--- config.mk ---
export PLATFORM = ihp-sg13g2
export DESIGN_NAME = id_ex_pipe
export DESIGN_NICKNAME = d
export VERILOG_FILES = /design/src/rtl/id_ex_pkg.sv /design/src/rtl/pipe_skid_buf.sv /design/src/rtl/id_ex_pipe.sv
export SDC_FILE = /design/constraint.sdc
export NUM_CORES = 1
export LEC_CHECK = 0
export BUFFER_PORTS_ARGS = -buffer_cell sg13g2_buf_2
export CAP_MARGIN = 10
export CORE_UTILIZATION = 23
export CTS_CLUSTER_SIZE = 4
export DETAILED_ROUTE_END_ITERATION = 7
export HOLD_SLACK_MARGIN = 0.06
export PLACE_DENSITY = 0.44
export SYNTH_ARGS = -nofsm -noshare
export SYNTH_HDL_FRONTEND = slang
export SYNTH_SLANG_ARGS = --single-unit
--- constraint.sdc ---
create_clock -name clk -period 1 [get_ports clk]
set_input_delay 0 -clock clk [delete_from_list [all_inputs] [get_ports clk]]
set_output_delay 0 -clock clk [all_outputs]
set_load 0.1 [all_outputs]
--- src/rtl/id_ex_pkg.sv ---
// Shared widths, NOP encodings, payload layout and FSM states for the ID->EX pipe.
// The optional ID_EX_SKID_BUF_EN build uses ST_FULL_SKID; the base build never enters it.
package id_ex_pkg;

  localparam int XLEN_DEF     = 32;
  localparam int ALUOP_W_DEF  = 7;
  localparam int ALUSEL_W_DEF = 3;
  localparam int REG_AW_DEF   = 5;
  localparam int CNT_W_DEF    = 16;

  localparam logic [ALUOP_W_DEF-1:0]  ALUOP_NOP  = '0;
  localparam logic [ALUSEL_W_DEF-1:0] ALUSEL_NOP = '0;

  localparam int PAYLOAD_W = ALUOP_W_DEF + ALUSEL_W_DEF + 3*XLEN_DEF + REG_AW_DEF + 1;

  // Field order matches the concatenation used in id_ex_pipe (MSB first).
  typedef struct packed {
    logic [ALUOP_W_DEF-1:0]  aluop;
    logic [ALUSEL_W_DEF-1:0] alusel;
    logic [XLEN_DEF-1:0]     reg1;
    logic [XLEN_DEF-1:0]     reg2;
    logic [XLEN_DEF-1:0]     reg_last;
    logic [REG_AW_DEF-1:0]   wd;
    logic                    wreg;
  } id_ex_payload_t;

  typedef enum logic [1:0] {
    ST_EMPTY     = 2'd0,
    ST_FULL      = 2'd1,
    ST_FULL_SKID = 2'd2
  } pipe_state_e;

  function automatic int payload_width(input int xlen, input int aluop_w,
                                       input int alusel_w, input int reg_aw);
    return aluop_w + alusel_w + 3*xlen + reg_aw + 1;
  endfunction

endpackage

--- src/rtl/pipe_skid_buf.sv ---
// Generic valid/ready pipeline register with synchronous flush.
// Defining ID_EX_SKID_BUF_EN adds a one-entry skid so up_ready comes from a flop.
//
// state        | meaning
// ST_EMPTY     | no payload held, dn_valid=0, output zeroed
// ST_FULL      | output register holds the oldest payload
// ST_FULL_SKID | output and skid both hold payloads (skid build only)
module pipe_skid_buf
  import id_ex_pkg::*;
#(
  parameter int W = PAYLOAD_W
) (
  input  logic         clk,
  input  logic         rst_n,
  input  logic         flush,
  input  logic         up_valid,
  output logic         up_ready,
  input  logic [W-1:0] up_data,
  output logic         dn_valid,
  input  logic         dn_ready,
  output logic [W-1:0] dn_data
);

  pipe_state_e state_q, state_d;
  logic        up_acc;
  logic        dn_take;
  logic        load_out;
  logic        clear_out;

`ifdef ID_EX_SKID_BUF_EN
  logic         ready_q;
  logic [W-1:0] skid_q;
  logic         load_skid;
  logic         skid_to_out;
  logic         clear_skid;

  assign up_ready = ready_q;
`else
  assign up_ready = (state_q == ST_EMPTY) | dn_ready;
`endif

  assign dn_valid = (state_q != ST_EMPTY);
  assign up_acc   = up_valid & up_ready;
  assign dn_take  = dn_valid & dn_ready;

  always_ff @(posedge clk or negedge rst_n) begin
    if (!rst_n) state_q <= ST_EMPTY;
    else        state_q <= state_d;
  end

  always_comb begin
    state_d   = state_q;
    load_out  = 1'b0;
    clear_out = 1'b0;
`ifdef ID_EX_SKID_BUF_EN
    load_skid   = 1'b0;
    skid_to_out = 1'b0;
    clear_skid  = 1'b0;
`endif
    if (flush) begin
      state_d   = ST_EMPTY;
      clear_out = 1'b1;
`ifdef ID_EX_SKID_BUF_EN
      clear_skid = 1'b1;
`endif
    end else begin
      case (state_q)
        ST_EMPTY: begin
          if (up_acc) begin
            state_d  = ST_FULL;
            load_out = 1'b1;
          end
        end
        ST_FULL: begin
          if (dn_take && up_acc) begin
            load_out = 1'b1;
          end else if (dn_take) begin
            state_d   = ST_EMPTY;
            clear_out = 1'b1;
          end
`ifdef ID_EX_SKID_BUF_EN
          else if (up_acc) begin
            state_d   = ST_FULL_SKID;
            load_skid = 1'b1;
          end
`endif
        end
`ifdef ID_EX_SKID_BUF_EN
        ST_FULL_SKID: begin
          // up_ready is low here, so the only move is draining the skid forward.
          if (dn_take) begin
            state_d     = ST_FULL;
            skid_to_out = 1'b1;
            clear_skid  = 1'b1;
          end
        end
`endif
        default: begin
          state_d   = ST_EMPTY;
          clear_out = 1'b1;
        end
      endcase
    end
  end

  always_ff @(posedge clk or negedge rst_n) begin
    if (!rst_n)          dn_data <= '0;
    else if (clear_out)  dn_data <= '0;
    else if (load_out)   dn_data <= up_data;
`ifdef ID_EX_SKID_BUF_EN
    else if (skid_to_out) dn_data <= skid_q;
`endif
  end

`ifdef ID_EX_SKID_BUF_EN
  always_ff @(posedge clk or negedge rst_n) begin
    if (!rst_n)          skid_q <= '0;
    else if (clear_skid) skid_q <= '0;
    else if (load_skid)  skid_q <= up_data;
  end

  // Registered ready: high exactly when the skid will be empty next cycle.
  always_ff @(posedge clk or negedge rst_n) begin
    if (!rst_n) ready_q <= 1'b1;
    else        ready_q <= (state_d != ST_FULL_SKID);
  end
`endif

endmodule

--- src/rtl/id_ex_pipe.sv ---
// ID->EX pipeline register: payload packing, bubble gating and saturating stall counter.
// Define ID_EX_SKID_BUF_EN to add a one-entry skid buffer with a registered id_ready.
module id_ex_pipe
  import id_ex_pkg::*;
#(
  parameter int XLEN     = XLEN_DEF,
  parameter int ALUOP_W  = ALUOP_W_DEF,
  parameter int ALUSEL_W = ALUSEL_W_DEF,
  parameter int REG_AW   = REG_AW_DEF,
  parameter int CNT_W    = CNT_W_DEF
) (
  input  logic                clk,
  input  logic                rst_n,
  input  logic                flush,
  input  logic                id_valid,
  output logic                id_ready,
  input  logic [ALUOP_W-1:0]  id_aluop,
  input  logic [ALUSEL_W-1:0] id_alusel,
  input  logic [XLEN-1:0]     id_reg1,
  input  logic [XLEN-1:0]     id_reg2,
  input  logic [XLEN-1:0]     id_reg_last,
  input  logic [REG_AW-1:0]   id_wd,
  input  logic                id_wreg,
  output logic                ex_valid,
  input  logic                ex_ready,
  output logic [ALUOP_W-1:0]  ex_aluop,
  output logic [ALUSEL_W-1:0] ex_alusel,
  output logic [XLEN-1:0]     ex_reg1,
  output logic [XLEN-1:0]     ex_reg2,
  output logic [XLEN-1:0]     ex_reg_last,
  output logic [REG_AW-1:0]   ex_wd,
  output logic                ex_wreg,
  output logic [CNT_W-1:0]    stall_cnt
);

  localparam int PW = payload_width(XLEN, ALUOP_W, ALUSEL_W, REG_AW);

  logic [PW-1:0]       id_payload;
  logic [PW-1:0]       ex_payload;
  logic [ALUOP_W-1:0]  pl_aluop;
  logic [ALUSEL_W-1:0] pl_alusel;
  logic                pl_wreg;

  assign id_payload = {id_aluop, id_alusel, id_reg1, id_reg2, id_reg_last, id_wd, id_wreg};

  pipe_skid_buf #(
    .W (PW)
  ) u_buf (
    .clk      (clk),
    .rst_n    (rst_n),
    .flush    (flush),
    .up_valid (id_valid),
    .up_ready (id_ready),
    .up_data  (id_payload),
    .dn_valid (ex_valid),
    .dn_ready (ex_ready),
    .dn_data  (ex_payload)
  );

  assign {pl_aluop, pl_alusel, ex_reg1, ex_reg2, ex_reg_last, ex_wd, pl_wreg} = ex_payload;

  // Buffer already zeroes empty entries; the gating makes the bubble rule explicit at the port.
  assign ex_aluop  = ex_valid ? pl_aluop  : ALUOP_W'(ALUOP_NOP);
  assign ex_alusel = ex_valid ? pl_alusel : ALUSEL_W'(ALUSEL_NOP);
  assign ex_wreg   = ex_valid & pl_wreg;

  always_ff @(posedge clk or negedge rst_n) begin
    if (!rst_n) begin
      stall_cnt <= '0;
    end else if (ex_valid && !ex_ready && (stall_cnt != {CNT_W{1'b1}})) begin
      stall_cnt <= stall_cnt + CNT_W'(1);
    end
  end

endmodule

==> results of run 1 <==
layout make-up:
| class | count | area [µm²] |
|---|---|---|
| Timing Repair Buffer | 473 | 6270 |
| Clock buffer | 52 | 1530 |
| Clock inverter | 1 | 5.44 |
| Inverter | 118 | 648 |
| Fill cell | 2796 | 27700 |
| Sequential cell | 129 | 6350 |
| Multi-Input combinational cell | 293 | 2650 |
worst min-delay path, cell delays in order:
cell,delay (ns)
buf_2,0.07
nor2b_2,0.05
inv_4,0.03
buf_1,0.10
a21oi_1,0.08
kinds of logic after synthesis:
logic type | after synthesis
muxes | 3
buffers and inverters | 245
AOI/OAI and AO/OA | 125
DFF | 129
xor gates and xnor gates | 5
and+or+nand+nor | 160
flip-flops by register name, summed over array words and instances, names as in the netlist:
signal / count
stall_cnt: 16
u_buf.dn_data: 112
u_buf.state_q: 1
metrics by stage:
stage	instance area, µm²	setup slack [ns]	utilization [%]	instances
CTS	17100	-0.0680	38.0	1057
global route	17400	-0.168	38.7	1066
floorplan	10600	-0.248	-	667
global placement	13200	-0.0862	29.2	882
detailed placement	13200	-0.233	29.2	883
finish	17400	-0.0853	38.7	1066
routing by layer:
metal | vias up | share of wire, %
Metal3 | 35 | 46
Metal2 | 2333 | 53
Metal4 | 0 | 0.98
Metal5 | - | 0
Metal1 | 2850 | -
cells in the final DEF, fill, tap and decap left out, types with 4 or more instances in the layout:
cell type / count
a21oi_1: 8
and2_1: 15
buf_1: 43
buf_16: 30
buf_2: 252
buf_4: 5
buf_8: 80
dfrbpq_1: 112
dfrbpq_2: 17
dlygate4sd3_1: 115
inv_1: 118
nand2_1: 105
nand2_2: 13
nand4_1: 4
nor2_1: 4
nor4_2: 4
o21ai_1: 114
timing repair:
item | in CTS | in global routing
endpoints found under the hold margin | 122 | 2
endpoints found under the setup margin | 118 | 139
resized for setup | 63 | 28
setup buffers | 5 | 11
pin swaps | 16 | 14
path summary, 6_finish.rpt:
check	end	slack, ns	depth (start not counted)
min in group asynchronous	u_buf.dn_data[80]	0.32	2
max in group asynchronous	u_buf.dn_data[71]	0.28	4
worst min-delay path	u_buf.state_q[0]	0.004	5
worst max-delay path	u_buf.dn_data[13]	-0.09	9
worst max register to register	u_buf.dn_data[13]	-0.09	9
worst min register to register	u_buf.dn_data[41]	0.29	2
power by group through the flow:
stage	combinational [mW]	clock, mW	sequential [mW]
after floorplan	1.27	0	8.03
after global placement	2.50	0	7.64
after detailed placement	2.50	0	7.64
after CTS	2.88	6.88	7.59
after global routing	3.07	7.15	7.62
final	2.91	6.73	7.59
==> out/summary.log, run 1 <==
INFO  yosys          cell_with_the_most_instances_after_synthesis=dfrbpq_1
INFO  floorplan      fp.dieArea=61800µm²
INFO  global_routing grt_util_metal2=14.2%
INFO  sta            tightestPinTransition=0.233ns
INFO  setup_path     critical_path.max_fanout=8
INFO  sta            layout_worst_path_cycle_share=109%
INFO  place          io_buffer_count=246
INFO  clocking       clk_path_buf_depth=3
INFO  detailed_routing metal2_length=14900µm
INFO  place          detailed_place_hpwl=21300µm
INFO  clocking       clk_latency=0.36ns
INFO  detailed_routing drt_first_iter_violations=188
INFO  power_and_ir_drop vdd_ir_drop_max=23.4mV
INFO  floorplan      placement_rows=56
INFO  detailed_routing routed_wire_length_per_instance=26.6µm
INFO  power_and_ir_drop power.share.sequential=44.0%
INFO  yosys          number_of_instances_in_the_synthesized_netlist=667
INFO  setup_path     worstSetupStartpoint=u_buf.state_q[0]
INFO  floorplan      coreArea=45100µm²
INFO  setup_path     critPathTopFamily=buffers and inverters
INFO  global_routing first_pass_grt_wire_length=42400µm
INFO  setup_path     crit_path_end_kind=flip-flop
INFO  sta            setup_viol=105
INFO  yosys          yosys.area_share.xor_xnor=0.691%
INFO  yosys          yosysSeqAreaShare=60.2%
INFO  sta            slew_headroom=90.7%
INFO  setup_path     worst_r2r_start=u_buf.state_q[0]
INFO  power_and_ir_drop clkPwrFrac=39.1%
INFO  sta            finalHoldViolations=0
INFO  setup_path     crit_path_cell_trace=nor2b_2, buf_1, buf_1, nor3_2, buf_2, buf_8, buf_8, nand2_1, o21ai_1
INFO  yosys          main_combinational_cell_family_by_area_after_synthesis=buffers and inverters
INFO  min_path       worstHoldStart=ex_ready
INFO  yosys          synth_area_leader_cell=dfrbpq_1
INFO  outcome        violations=max-fanout violations, negative setup slack
INFO  detailed_routing wl_metal4=278µm
INFO  yosys          synth-seq-cells=129
INFO  floorplan      floorplan.initialDensity=23.3%
INFO  clocking       reg_clk_slew_reported_paths=0.03ns
INFO  clocking       clkSinkCount=129
INFO  yosys          yosys.area.top_type_share=60.2%
INFO  power_and_ir_drop internal-power=13.3mW
INFO  power_and_ir_drop comb_power_share=16.9%
INFO  setup_path     cp_max_stage_cell=dfrbpq_2
INFO  min_path       hp-class=in2reg
INFO  setup_path     path_buf_inv=5
INFO  setup_path     crit_path_start_kind=flip-flop
INFO  detailed_routing detailroute.wirelength.metal3=13100µm
INFO  finish         p_r_area_growth_vs_syn=66.2%
INFO  sta            fin_crit=1.09ns
INFO  yosys          synthesis.nets=784
INFO  setup_path     crit_path_max_incr_delay=0.18ns
INFO  power_and_ir_drop leakage=1900nW
INFO  yosys          syn-mean-instance-area=15.7µm²
INFO  global_routing via_count_of_the_first_global_routing_pass=5886
INFO  global_routing gr-total-overflow=0
INFO  floorplan      tap_cells=0
INFO  global_routing initial_antenna_violation_count=0
INFO  sta            grt_setup_unrepaired=true
INFO  power_and_ir_drop report.power.total=17.2mW
INFO  yosys          netlist_area=10500µm²
INFO  yosys          netlist_top_cells_count=dfrbpq_1 (129), buf_1 (118), inv_1 (118), nand2_1 (118), o21ai_1 (114)
INFO  outcome        status=finished, violations left
INFO  yosys          muxShareOfSynthArea=0.518%
INFO  detailed_routing detail_route.vias_per_cell=4.89
INFO  clocking       htree_levels=5
INFO  floorplan      dieHeight=249µm
INFO  detailed_routing vias=5218
INFO  yosys          synthesis.yosys.warnings=1
INFO  power_and_ir_drop power.density=988nW/µm²
INFO  setup_path     worstSetupPathType=reg2reg
INFO  sta            fmax=0.921GHz
INFO  global_routing top_usage_layer=Metal2
INFO  sta            worst_slack=-0.0853ns
INFO  setup_path     arrival=1.32ns
INFO  clocking       ctsHoldBuffers=116
INFO  floorplan      chipWidth=249µm
INFO  flow_run       max_cap_violations=0
INFO  yosys          synth_ff_type=dfrbpq_1
INFO  detailed_routing ant_nets=0
INFO  setup_path     crit_required=1.23ns
INFO  sta            setup_tns=-4.91ns
INFO  yosys          post_synth_num_cell_types=24
INFO  detailed_routing firstDrtPassIters=4
INFO  power_and_ir_drop power.switching_fraction=23.1%
INFO  yosys          synth_compound_gate_area_share=10.9%
INFO  sta            finalMaxSlewViolations=0
INFO  detailed_routing route.final.wire_length=28300µm
INFO  finish         layout.nets=1181
INFO  yosys          post_synth_and_or_nand_nor_area_fraction=12.2%
INFO  sta            max_fanout_violation_count=1
INFO  detailed_routing remaining_routing_drc_violations=0
INFO  global_routing pin_count_of_the_biggest_net_entering_global_routing=17
INFO  finish         final_layout_size_suffix_gt1_share=38.5%
INFO  yosys          netlist_top_cells_area=dfrbpq_1 (60%), o21ai_1 (9.8%), buf_1 (8.2%), nand2_1 (8.2%), inv_1 (6.1%)
INFO  clocking       cts.root.buffer_cell=buf_8
INFO  floorplan      design.portCount=247
INFO  sta            holdWs=0.00448ns
INFO  finish         n_antenna_cell=0
INFO  place          finalWeightedCongestion=0.558
INFO  sta            finalClockSkew=0.00662ns
INFO  clocking       cts_inserted_buffers=49
INFO  global_routing use_metal3=10.2%
INFO  clocking       tritoncts=done
INFO  power_and_ir_drop p_sw=3.98mW
INFO  global_routing grtUsagemetal4=0.141%
INFO  global_routing grtUsageTotal=6.04%
(Power assumes the default switching activity.)
==> run 2, diff against run 1 <==
- CORE_UTILIZATION: 23 -> 45
- PLACE_DENSITY: 0.44 -> 0.77
==> run 2 against run 1 <==
  * The run ends with negative hold slack, max-fanout violations, negative setup slack unresolved
  * Critical endpoint is now u_buf.dn_data[18]
  * Core utilization up 37 points
  * Critical path depth down 1
  * Worst hold slack worse by 0.010 ns
  * Combinational power up 2%
  * Clock skew up 0.0082 ns
  * Power about the same
  * Routed wire length up 8.3%
  * Clock power down 0.9%
==> out/summary.log, run 2 (synthesized netlist as in run 1, its figures left out) <==
INFO  finish         largest_register_ff_count=112 [unchanged]
INFO  sta            tightestPinTransition=0.235ns [+0.00226 ns]
INFO  global_routing grtUsageTotal=11.4% [+5.3 points]
INFO  setup_path     cp_max_stage_cell=dfrbpq_2
INFO  sta            setup_viol=84 [-20%]
INFO  setup_path     path_buf_inv=4 [-1]
INFO  floorplan      placement_rows=40 [-29%]
INFO  outcome        violations=negative hold slack, max-fanout violations, negative setup slack
INFO  detailed_routing route.final.wire_length=30700µm [+8.3%]
INFO  outcome        status=finished, violations left
INFO  clocking       clk_latency=0.37ns [about the same]
INFO  setup_path     crit_required=1.22ns [about the same]
INFO  min_path       hp-class=in2reg
INFO  setup_path     crit_path_start_kind=flip-flop
INFO  flow_run       max_cap_violations=0 [unchanged]
INFO  sta            setup_tns=-2.90ns [+2.02 ns]
INFO  place          detailed_place_hpwl=19200µm [-9.6%]
INFO  clocking       tritoncts=done
INFO  power_and_ir_drop comb_power_share=17.2% [+0.3 points]
INFO  detailed_routing detail_route.vias_per_cell=5.37 [+9.7%]
INFO  power_and_ir_drop internal-power=13.2mW [-0.15%]
INFO  sta            fin_crit=1.10ns [+0.0186 ns]
INFO  floorplan      floorplan.initialDensity=45.6% [+22 points]
INFO  clocking       cts.root.buffer_cell=buf_8
INFO  finish         leading_cell_type_in_the_layout_fill_and_taps_excluded=buf_2
INFO  setup_path     crit_path_end_kind=flip-flop
INFO  floorplan      design.portCount=247 [unchanged]
INFO  setup_path     critical_path.max_fanout=5 [-3]
INFO  clocking       clkSinkCount=129 [unchanged]
INFO  sta            finalHoldViolations=1 [+1]
INFO  detailed_routing drt_first_iter_violations=449 [+140%]
INFO  floorplan      fp.dieArea=35300µm² [-43%]
INFO  detailed_routing ant_nets=0 [unchanged]
INFO  power_and_ir_drop power.density=993nW/µm² [+0.56%]
INFO  setup_path     critical-path-top-cell-by-count=o21ai_1
INFO  floorplan      chipWidth=188µm [-24%]
INFO  clocking       htree_levels=5 [unchanged]
INFO  detailed_routing firstDrtPassIters=5 [+1]
INFO  sta            layout_worst_path_cycle_share=110% [+1.9 points]
INFO  detailed_routing vias=5770 [+11%]
INFO  sta            fmax=0.906GHz [-1.7%]
INFO  setup_path     critPathTopFamily=buffers and inverters
INFO  finish         final_layout_size_suffix_gt1_share=38.2% [-0.23 points]
INFO  sta            finalMaxSlewViolations=0 [unchanged]
INFO  clocking       clk_path_buf_depth=3 [unchanged]
INFO  finish         layout.nets=1191 [+0.85%]
INFO  setup_path     arrival=1.33ns [about the same]
INFO  finish         commonest_non_fill_non_tap_cells_in_the_layout=buf_2 (253), inv_1 (118), dlygate4sd3_1 (115)
INFO  floorplan      tap_cells=0 [unchanged]
INFO  power_and_ir_drop clkPwrFrac=38.7% [-0.4 points]
INFO  power_and_ir_drop p_sw=4.00mW [+0.54%]
INFO  place          io_buffer_count=246 [unchanged]
INFO  setup_path     crit_path_max_incr_delay=0.19ns [about the same]
INFO  power_and_ir_drop power.switching_fraction=23.2% [+0.12 points]
INFO  power_and_ir_drop leakage=569nW [-70%]
INFO  place          dp.cells=881 [-0.23%]
INFO  finish         p_r_area_growth_vs_syn=65.2%
INFO  finish         final_cells=1075 [+0.84%]
INFO  floorplan      coreArea=23000µm² [-49%]
INFO  sta            worst_slack=-0.104ns [-0.0186 ns]
INFO  setup_path     worstSetupPathType=reg2reg
INFO  global_routing via_count_of_the_first_global_routing_pass=5945 [+1.0%]
INFO  finish         reg_top3=u_buf.dn_data x112, stall_cnt x16, u_buf.state_q x1
INFO  sta            grt_setup_unrepaired=true
INFO  detailed_routing remaining_routing_drc_violations=0 [unchanged]
INFO  place          finalWeightedCongestion=0.580 [+3.9%]
INFO  sta            slew_headroom=90.6% [about the same]
INFO  clocking       cts_inserted_buffers=49 [unchanged]
INFO  sta            max_fanout_violation_count=1 [unchanged]
INFO  global_routing initial_antenna_violation_count=0 [unchanged]
INFO  finish         n_antenna_cell=0 [unchanged]
INFO  global_routing first_pass_grt_wire_length=45300µm [+6.8%]
INFO  sta            holdWs=-0.00582ns [-0.0103 ns]
INFO  global_routing gr-total-overflow=0 [unchanged]
INFO  sta            finalClockSkew=0.0148ns [+0.00818 ns]
INFO  detailed_routing routed_wire_length_per_instance=28.5µm [+7.4%]
INFO  finish         registers.top_by_ff_count=u_buf.dn_data
INFO  power_and_ir_drop power.share.sequential=44.1% [about the same]
INFO  setup_path     crit_path_cell_trace=nor2b_2, inv_4, o21ai_1, nand2b_1, buf_8, buf_16, buf_1, o21ai_1
INFO  clocking       reg_clk_slew_reported_paths=0.03ns [about the same]
INFO  floorplan      dieHeight=188µm [-24%]
INFO  clocking       ctsHoldBuffers=115 [-0.86%]
INFO  global_routing pin_count_of_the_biggest_net_entering_global_routing=17 [unchanged]
INFO  power_and_ir_drop vdd_ir_drop_max=13.2mV [-44%]
## run 2: stage by stage
step	hold WS, ns	setup WS [ns]	power [mW]	utilization, %	cell area [µm²]
4_1_cts	-0.0530	-0.0391	17.1	73.5	16900
3_5_place_dp	0.144	-0.150	10.0	55.5	12800
2_1_floorplan	0.0527	-0.248	9.30	-	10600
5_1_grt	-0.00277	-0.153	17.7	75.4	17400
3_3_place_gp	0.146	-0.00394	9.97	55.4	12800
6_report	-0.00582	-0.104	17.2	75.4	17400
## run 2: worst paths after layout
check | slack, ns | endpoint | depth (start not counted) | start
setup reg to reg | -0.10 | u_buf.dn_data[18] | 8 | u_buf.state_q[0]
hold reg to reg | 0.29 | u_buf.dn_data[106] | 2 | u_buf.dn_data[106]
min in group asynchronous | 0.39 | u_buf.dn_data[109] | 3 | rst_n
max in group asynchronous | 0.26 | u_buf.dn_data[55] | 4 | rst_n
hold / removal | -0.006 | u_buf.state_q[0] | 5 | ex_ready
setup / recovery | -0.10 | u_buf.dn_data[18] | 8 | u_buf.state_q[0]
## run 2: worst reg2reg max path, delay by kind of cell (launching register included)
family                 cells  stage delay, ns
buffers and inverters      4            0.35
AND/OR/NAND/NOR            2            0.25
flip-flops                 1            0.19
AO/OA/AOI/OAI              2            0.19
## run 2: area by class of cell
class                           count  area (µm²)
Sequential cell                   129        6350
Timing Repair Buffer              483        6150
Clock buffer                       51        1520
Multi-Input combinational cell    293        2680
Clock inverter                      1        5.44
Inverter                          118         648
Fill cell                         847        5660
## run 2: power by group through the flow
stage	registers, mW	logic, mW	clock network [mW]
CTS	7.59	2.81	6.69
detailed placement	7.64	2.36	0
global placement	7.63	2.34	0
finish	7.60	2.96	6.67
global route	7.62	3.09	6.96
floorplan	8.03	1.27	0
## run 2: what timing repair did
item                                    4_1_cts  5_1_grt
setup buffers                                12       18
endpoints found under the setup margin      105      134
hold endpoints to repair                    135        1
resized for setup                            90       36
pin swaps                                    19       21
## run 2: routing by layer
metal	vias to the layer above	routed length (µm)	GRT usage, %
Metal3	159	12200	16.1
Metal4	0	936	0.101
Metal2	2724	17600	31.1
Metal1	2887	-	-
Metal5	-	0	0
